===== src/rtl/rsc_termination_encoder_pkg.sv =====
// Shared definitions for the LTE constituent RSC encoder and its decoder-side models.
//   TAIL_LEN : number of termination beats appended to each frame
//   RSC_MEM  : encoder memory (state bits s1,s2,s3)
//   G0, G1   : feedback / parity generators in octal (13 = 1+D^2+D^3, 15 = 1+D+D^3)
//   fsm_t    : encoder control states, fixed encodings for compatibility with older blocks
package rsc_termination_encoder_pkg;

    localparam int TAIL_LEN = 3;
    localparam int RSC_MEM  = 3;

    localparam logic [3:0] G0 = 4'o13;
    localparam logic [3:0] G1 = 4'o15;

    typedef enum logic [1:0] {
        IDLE = 2'd0,
        DATA = 2'd1,
        TAIL = 2'd2
    } fsm_t;

endpackage


===== src/rtl/rsc_termination_encoder_step.sv =====
// One trellis step of the RSC encoder (purely combinational).
//   u      in  : information bit (ignored when tail=1)
//   s      in  : current state {s1,s2,s3}
//   tail   in  : termination step; input is replaced by the feedback so a=0
//   u_eff  out : bit actually fed to the trellis (systematic output)
//   a      out : feedback node value
//   z      out : parity bit
//   s_next out : next state {a,s1,s2}
module rsc_termination_encoder_step
    import rsc_termination_encoder_pkg::*;
(
    input  logic               u,
    input  logic [RSC_MEM-1:0] s,
    input  logic               tail,
    output logic               u_eff,
    output logic               a,
    output logic               z,
    output logic [RSC_MEM-1:0] s_next
);

    // s[2]=s1, s[1]=s2, s[0]=s3
    assign u_eff  = tail ? (s[1] ^ s[0]) : u;
    assign a      = u_eff ^ s[1] ^ s[0];
    assign z      = a ^ s[2] ^ s[0];
    assign s_next = {a, s[2], s[1]};

endmodule


===== src/rtl/rsc_termination_encoder.sv =====
// Constituent RSC encoder with trellis termination, bit-serial ready/valid on both sides.
//   clk, rst_n          : clock, asynchronous active-low reset
//   in_valid/in_ready   : input handshake; in_bit is the info bit, in_last marks the frame's final bit
//   out_valid/out_ready : output handshake; one register stage between accept and out_*
//   out_sys, out_par    : systematic and parity bit of the beat
//   out_tail, out_last  : beat is a termination beat / the final termination beat
//   frame_len           : info-bit count of the last completed frame (saturates at K_MAX+1)
//   len_err             : one-cycle pulse when the completed frame length is outside [K_MIN,K_MAX]
//
// state | meaning
// IDLE  | waiting for the first info bit of a frame
// DATA  | accepting info bits until in_last
// TAIL  | inputs stalled, emitting TAIL_LEN termination beats
module rsc_termination_encoder
    import rsc_termination_encoder_pkg::*;
#(
    parameter  int K_MAX = 6144,
    parameter  int K_MIN = 40,
    localparam int CW    = $clog2(K_MAX + 1)
) (
    input  logic          clk,
    input  logic          rst_n,
    input  logic          in_valid,
    output logic          in_ready,
    input  logic          in_bit,
    input  logic          in_last,
    output logic          out_valid,
    input  logic          out_ready,
    output logic          out_sys,
    output logic          out_par,
    output logic          out_tail,
    output logic          out_last,
    output logic [CW-1:0] frame_len,
    output logic          len_err
);

    localparam logic [CW-1:0] KMIN_C = CW'(K_MIN);
    localparam logic [CW-1:0] KMAX_C = CW'(K_MAX);
    localparam logic [CW-1:0] KSAT_C = CW'(K_MAX + 1);

    fsm_t               fsm;
    logic [1:0]         tail_cnt;
    logic [RSC_MEM-1:0] s_q;
    logic [CW-1:0]      frame_cnt;
    logic [CW-1:0]      frame_cnt_inc;

    logic               advance;
    logic               accept;
    logic               tail_go;
    logic               tail_last;
    logic               step_u_eff;
    logic               step_a;
    logic               step_z;
    logic [RSC_MEM-1:0] step_s_next;

    assign advance   = !out_valid || out_ready;
    // Held low during reset so upstream never sees a handshake on a block being cleared.
    assign in_ready  = rst_n && (fsm != TAIL) && advance;
    assign accept    = in_valid && in_ready;
    assign tail_go   = (fsm == TAIL) && advance;
    assign tail_last = (tail_cnt == 2'(TAIL_LEN - 1));

    assign frame_cnt_inc = (frame_cnt == KSAT_C) ? frame_cnt : frame_cnt + CW'(1);

    rsc_termination_encoder_step u_step (
        .u      (in_bit),
        .s      (s_q),
        .tail   (fsm == TAIL),
        .u_eff  (step_u_eff),
        .a      (step_a),
        .z      (step_z),
        .s_next (step_s_next)
    );

    always_ff @(posedge clk or negedge rst_n) begin
        if (!rst_n) begin
            fsm      <= IDLE;
            tail_cnt <= 2'd0;
        end else begin
            case (fsm)
                IDLE: if (accept) fsm <= in_last ? TAIL : DATA;
                DATA: if (accept && in_last) fsm <= TAIL;
                TAIL: begin
                    if (tail_go) begin
                        if (tail_last) begin
                            fsm      <= IDLE;
                            tail_cnt <= 2'd0;
                        end else begin
                            tail_cnt <= tail_cnt + 2'd1;
                        end
                    end
                end
                default: fsm <= IDLE;
            endcase
        end
    end

    always_ff @(posedge clk or negedge rst_n) begin
        if (!rst_n) begin
            s_q       <= '0;
            out_valid <= 1'b0;
            out_sys   <= 1'b0;
            out_par   <= 1'b0;
            out_tail  <= 1'b0;
            out_last  <= 1'b0;
        end else if (accept || tail_go) begin
            s_q       <= step_s_next;
            out_valid <= 1'b1;
            out_sys   <= step_u_eff;
            out_par   <= step_z;
            out_tail  <= tail_go;
            out_last  <= tail_go && tail_last;
        end else if (out_ready) begin
            out_valid <= 1'b0;
        end
    end

    // frame_cnt saturates at K_MAX+1 so oversize frames still report as out of range.
    always_ff @(posedge clk or negedge rst_n) begin
        if (!rst_n) begin
            frame_cnt <= '0;
            frame_len <= '0;
            len_err   <= 1'b0;
        end else begin
            len_err <= 1'b0;
            if (accept) begin
                if (in_last) begin
                    frame_cnt <= '0;
                    frame_len <= frame_cnt_inc;
                    len_err   <= (frame_cnt_inc < KMIN_C) || (frame_cnt_inc > KMAX_C);
                end else begin
                    frame_cnt <= frame_cnt_inc;
                end
            end
        end
    end

    tail_feedback_zero: assert property (@(posedge clk) disable iff (!rst_n)
        tail_go |-> !step_a);

    terminated_state_zero: assert property (@(posedge clk) disable iff (!rst_n)
        (tail_go && tail_last) |=> (s_q == '0));

endmodule


===== config.mk =====
export PLATFORM = ihp-sg13g2
export DESIGN_NAME = rsc_termination_encoder
export DESIGN_NICKNAME = d
export VERILOG_FILES = /design/src/rtl/rsc_termination_encoder_pkg.sv /design/src/rtl/rsc_termination_encoder_step.sv /design/src/rtl/rsc_termination_encoder.sv
export SDC_FILE = /design/constraint.sdc
export NUM_CORES = 1
export LEC_CHECK = 0
export BUFFER_PORTS_ARGS = -buffer_cell sg13g2_buf_2
export CORE_AREA = 17 17 110 95
export DETAILED_ROUTE_END_ITERATION = 12
export DIE_AREA = 0 0 127 112
export GPL_TIMING_DRIVEN = 1
export PLACE_DENSITY_LB_ADDON = 0.12
export SLEW_MARGIN = 20
export SYNTH_ARGS = -nofsm -noshare
export SYNTH_HDL_FRONTEND = slang
export SYNTH_HIERARCHICAL = 1
export SYNTH_SLANG_ARGS = --single-unit
export TNS_END_PERCENT = 10

===== constraint.sdc =====
create_clock -name clk -period 3 [get_ports clk]
set_input_delay 0.3 -clock clk [delete_from_list [all_inputs] [get_ports clk]]
set_output_delay 0.3 -clock clk [all_outputs]
set_load 0.02 [all_outputs]

==> flow_metrics.tcl, run 1 <==
set metrics [dict create \
    outcome "complete, no violations" \
    grt_pass1_wl_um 9840 \
    core_um2 7000 \
    boundaryPins 26 \
    cts_root_buf "buf_4" \
    htreeDepth 3 \
    placed_cells 236 \
    critPathMaxStageDelay_ps 360 \
    min_from "fsm[1]" \
    cts.clk_slew.worst_paths_ps 40 \
    slew_violations 0 \
    min_to "fsm[0]" \
    syn-num-nets 216 \
    synthToLayoutAreaGrowth_pct 7.96 \
    finalHoldViolCount 0 \
    grt_overflow 0 \
    cp_slowest_cell "nand4_1" \
    reg2reg_depth 5 \
    crit_cells 5 \
    dp_hpwl_um 4590 \
    worstPathRequired_ps 3090 \
    leakage_uw 0.207 \
    detail_route.wl_per_cell_um 24.6 \
    worst_slew_pin_slew_ps 369 \
    hold_buffers 0 \
    drive_gt1_share_pct 15.0 \
    postCtsSetupBuffers 0 \
    setup_viol 0 \
    clock.fmax_mhz 744 \
    clk_latency_ps 220 \
    r2r-end "frame_len[2]" \
    tapCellCount 0 \
    ys_types 29 \
    synth.avg_cell_area_um2 17.6 \
    cts_tree "done" \
    relSlewSlack_pct 85.3 \
    start_util_pct 52.7 \
    path_delay_family "simple AND/OR/NAND/NOR gates" \
    powerDensity_nw_per_um2 366 \
    yosysSeqAreaShare_pct 51.7 \
    critPathArrivalTime_ps 1430 \
    critPathKind "reg2reg" \
    nNetsFinal 253 \
    worstSetupStartpointType "register" \
    layout_min_cycle_time_ps 1340 \
    drt_iter0_markers 80 \
    num_rows 20 \
    critPathMaxFanout 8 \
    whs_path_depth 1 \
    syn_inst 210 \
    instances_no_fill 246 \
    ys_ff_latch 39 \
    cts_made_buffers 9 \
    r2r-start "fsm[0]" \
    diodes 0 \
    path_cells "nand2b_1, nand4_1, buf_1, buf_1, o21ai_1" \
    globalplace.congestion 0.464 \
    grt_max_degree 9 \
    tns_ps 0 \
    chipHeight_um 112 \
    crit_buf_inv 2 \
    drc_errors 0 \
    fin_worst_skew_ps 3.99 \
    synth_flop_cell "dfrbpq_1" \
    min_period_over_period_pct 44.8 \
    cts.sinks 39 \
    maxCapViolations 0 \
    numPortBuffers 25 \
    drtAntennaViolNets 0 \
    routed-via-count 1605 \
    cp-end-kind "register" \
    track_usage_pct 6.19 \
    die_area_um2 14200 \
    clk_path_buf_depth 2 \
    yosysWarnings 4 \
    grt_pass1_vias 1657 \
    antenna_found_initial 0 \
    rsz0062_at_grt "false" \
    rrSetupSlack_ps 1660 \
    viasPerCell 6.52 \
    hold_path.class "reg2reg" \
    crit_path_frequent_cell "buf_1" \
    synth_area_um2 3690 \
    drt_wl_total_um 6050 \
    drv_fanout 0 \
    drt_pass1_iterations 4 \
    cts_resized 0 \
    dieWidth_um 127 \
    ir_drop_mv 2.49 \
]
sequential cells by signal, summed over array words and instances (netlist names):
signal,cells
frame_cnt,13
frame_len,13
s_q,3
fsm,2
tail_cnt,2
len_err,1
out_last,1
out_par,1
out_sys,1
out_tail,1
out_valid,1
Yosys cell counts, types with 6 or more instances:
cell	number	area, um^2
xnor2_1	6	87.1
o21ai_1	28	254
nand2_1	18	131
inv_1	9	49.0
buf_2	6	54.4
nor2_1	7	50.8
nor3_1	10	90.7
buf_1	6	43.5
nand2b_1	7	63.5
a21o_1	10	127
xor2_1	9	131
dfrbpq_1	39	1910
mux2_1	6	109
a21oi_1	6	54.4
kinds of logic after synthesis:
logic type	Yosys count	synth area share (%)
flip-flops	39	51.7
AND/OR/NAND/NOR	77	19.8
XOR/XNOR	15	5.89
buffers and inverters	25	6.53
multiplexers	6	2.95
AO/OA/AOI/OAI	48	13.1
per-layer routing:
metal / wire (um) / GRT usage (%) / vias up
Metal5: 0 / 0 / -
Metal4: 256 / 0.302 / 0
Metal3: 3000 / 10.7 / 45
Metal2: 2800 / 14.1 / 729
Metal1: - / - / 831
worst register-to-register path, stage by stage (launching register included):
cell	delay [ps]
dfrbpq_1	190
nand2b_1	160
nand4_1	360
buf_1	220
buf_1	160
o21ai_1	120
how the worst max path moves through the flow:
stage / from / endpoint / slack (ps)
finish: fsm[0] / frame_len[2] / 1660
global route: fsm[0] / frame_cnt[7] / 1550
CTS: fsm[0] / frame_len[2] / 1670
detailed placement: rst_n / frame_len[2] / 1480
global placement: rst_n / frame_len[2] / 1510
floorplan: out_ready / frame_cnt[5] / 1950
cell usage in the layout, fill, tap and decap left out:
cell,Yosys,routed
or2_1,3,3
and4_1,5,5
dfrbpq_1,39,39
nand2_2,2,2
xor2_1,9,9
nor3_1,10,10
nand4_1,5,5
nand2b_1,7,7
a221oi_1,1,1
nand2_1,18,18
buf_2,6,25
buf_1,6,17
and2_1,3,3
mux2_1,6,6
a22oi_1,3,3
inv_1,9,10
nand3b_1,1,1
a21o_1,10,10
a21oi_1,6,6
buf_4,0,9
nor4_1,1,1
and3_2,1,1
xnor2_1,6,6
and3_1,4,4
nor2_1,7,7
nand3_1,5,5
or4_1,3,3
o21ai_1,28,28
nor2b_1,2,2
where the power goes:
group	internal [uW]	switching [uW]
logic	139	184
clock network	111	111
registers	864	50.5
total	1110	346
layout make-up:
class	instances	area (um^2)
sequential	39	1910
timing repair buffer	42	350
inverter	9	49.0
fill	380	3020
multi-input combinational	146	1540
clock buffer	9	131
clock inverter	1	5.44
per-stage QoR:
step                power, uW  hold slack [ps]  utilization (%)  setup WS, ps  instance area [um^2]
CTS                      1470              263             56.9          1670                  3990
global placement         1230              251             55.0          1510                  3850
global route             1530              283             56.9          1550                  3990
detailed placement       1240              251             55.0          1480                  3850
finish                   1460              267             56.9          1660                  3990
floorplan                1160              243                -          1950                  3690
(Power assumes the default switching activity.)
==> inputs of run 2 (changes only) <==
CORE_AREA = 17 17 113 97   (was 17 17 110 95)
DIE_AREA = 0 0 130 114   (was 0 0 127 112)
clock period = 1.09 ns   (was 3 ns; I/O delays follow)
==> run 2 against run 1 <==
Compared with the run above:
- wire length rose by 3.5%
- register-to-register slack got worse by 1600 ps
- cell count is 8.1% higher
- count of clock-buffer cells in the layout stayed put
- global-route usage increased by 0.069 points
- clock power rose to 2.8 times the previous value
- largest power group unchanged
- flip-flop and latch count unchanged
- cell area rose by 4.9%
- power rose to 2.8 times the previous value
==> flow_metrics.tcl, run 2 (same netlist as run 1, synthesis figures left out) <==
set metrics [dict create \
    outcome "complete, no violations" \
    dr_wl_metal3_um 3070 \
    worst_slew_pin_slew_ps 237 \
    setup_viol 0 \
    hold_path.class "in2reg" \
    routed-via-count 1699 \
    layout_setup_ws_ps 14.5 \
    placed_cell_area_um2 4000 \
    numPortBuffers 25 \
    fin_worst_skew_ps 6.48 \
    critPathMaxStageDelay_ps 250 \
    final_common_cell "dfrbpq_1" \
    htreeDepth 3 \
    grt_max_degree 9 \
    start_util_pct 51.2 \
    grt_pass1_vias 1762 \
    n_fill_cell 400 \
    cts_root_buf "buf_4" \
    worstPathRequired_ps 1180 \
    grt_overflow 0 \
    tns_ps 0 \
    critPathKind "reg2reg" \
    critPathArrivalTime_ps 1170 \
    globalplace.congestion 0.488 \
    slew_violations 0 \
    boundaryPins 26 \
    path_cells "and4_2, nand4_1, xor2_1, o21ai_1" \
    layout_common_cells "dfrbpq_1, buf_1, o21ai_1, buf_2, nand2_1" \
    drt_iter0_markers 74 \
    instances_no_fill 266 \
    cts_made_buffers 9 \
    chipHeight_um 114 \
    worstSetupStartpointType "register" \
    cts.clk_slew.worst_paths_ps 40 \
    drtAntennaViolNets 0 \
    multi_input_area_um2 1550 \
    clk_path_buf_depth 2 \
    wl_metal2_um 3080 \
    cts.sinks 39 \
    dp_slack_ps 12.7 \
    drt_pass1_iterations 4 \
    cts_tree "done" \
    clk_latency_ps 220 \
    relSlewSlack_pct 90.6 \
    tapCellCount 0 \
    drc_errors 0 \
    nNetsFinal 273 \
    drive_gt1_share_pct 18.4 \
    dp_hpwl_um 4780 \
    powerDensity_nw_per_um2 978 \
    drv_fanout 0 \
    grt_pass1_wl_um 10300 \
    ir_drop_mv 12.4 \
    finalHoldViolCount 0 \
    hold_buffers 0 \
    cp-end-kind "register" \
    leakage_uw 0.209 \
    placed_cells 254 \
    diodes 0 \
    drt_wl_total_um 6270 \
    layout_min_cycle_time_ps 1080 \
    final_area_um2 4180 \
    track_usage_pct 6.26 \
    cp_slowest_cell "and4_2" \
    core_um2 7220 \
    antenna_found_initial 0 \
    die_area_um2 14800 \
    detail_route.wl_per_cell_um 23.6 \
    wl_metal4_um 112 \
    viasPerCell 6.39 \
    num_rows 20 \
    clock.fmax_mhz 930 \
    maxCapViolations 0 \
    dieWidth_um 130 \
    regArea_um2 1920 \
    p_total_uw 4090 \
    min_period_over_period_pct 98.7 \
    reg.largest.list "frame_cnt: 13 flops, frame_len: 13 flops, s_q: 3 flops" \
    critPathMaxFanout 6 \
    synthToLayoutAreaGrowth_pct 13.3 \
]
-- run 2: cell types whose count changed in the layout (fill, tap and decap cells not counted) --
| cell | delta |
|---|---|
| buf_1 | +14 |
| buf_2 | +3 |
| dfrbpq_1 | -3 |
| dfrbpq_2 | +3 |
| and4_1 | -2 |
| and4_2 | +2 |
| buf_4 | +2 |
| buf_8 | +1 |
| nand2b_1 | -1 |
| nand2b_2 | +1 |
-- run 2: critical path: cells and delay by family, from the launching register on --
kind | cells | cell delay (ps)
flops | 1 | 220
simple gates | 2 | 480
compound gates | 1 | 100
xor+xnor | 1 | 150
-- run 2: metrics by stage --
step,hold WS [ps],util [%]
2_1_floorplan,206,-
6_report,166,57.9
5_1_grt,158,57.9
3_5_place_dp,256,55.3
3_3_place_gp,255,55.3
4_1_cts,151,57.2
-- run 2: worst paths after layout --
path / from / endpoint / slack (ps) / cells past startpoint
setup / recovery: frame_cnt[4] / frame_len[11] / 10 / 4
hold / removal: in_valid / fsm[0] / 170 / 3
setup reg to reg: frame_cnt[4] / frame_len[11] / 10 / 4
hold reg to reg: fsm[1] / fsm[0] / 280 / 1
max in group asynchronous: rst_n / frame_len[6] / 410 / 4
min in group asynchronous: rst_n / out_last / 240 / 2
-- run 2: power by group --
| group | switching [uW] | total (uW) | internal (uW) |
|---|---|---|---|
| clock network | 316 | 621 | 305 |
| registers | 151 | 2530 | 2380 |
| logic | 506 | 937 | 431 |
-- run 2: repair_timing --
item,in CTS,in global routing
pin swaps,1,2
resized for setup,0,10
endpoints found under the setup margin,1,32
setup buffers,0,2
-- run 2: per-layer routing --
layer / vias to the layer above / global-route usage (%) / share of wire, %
Metal1: 875 / - / -
Metal2: 791 / 14.9 / 49
Metal3: 30 / 10.8 / 49
Metal4: 3 / 0 / 1.8
Metal5: - / 0 / 0.032
-- run 2: final cells by class --
type | instances | area share, %
inverter | 9 | 1.17
clock inverter | 1 | 0.130
multi-input combinational | 146 | 37.1
timing repair buffer | 62 | 12.7
clock buffer | 9 | 3.12
sequential | 39 | 45.8
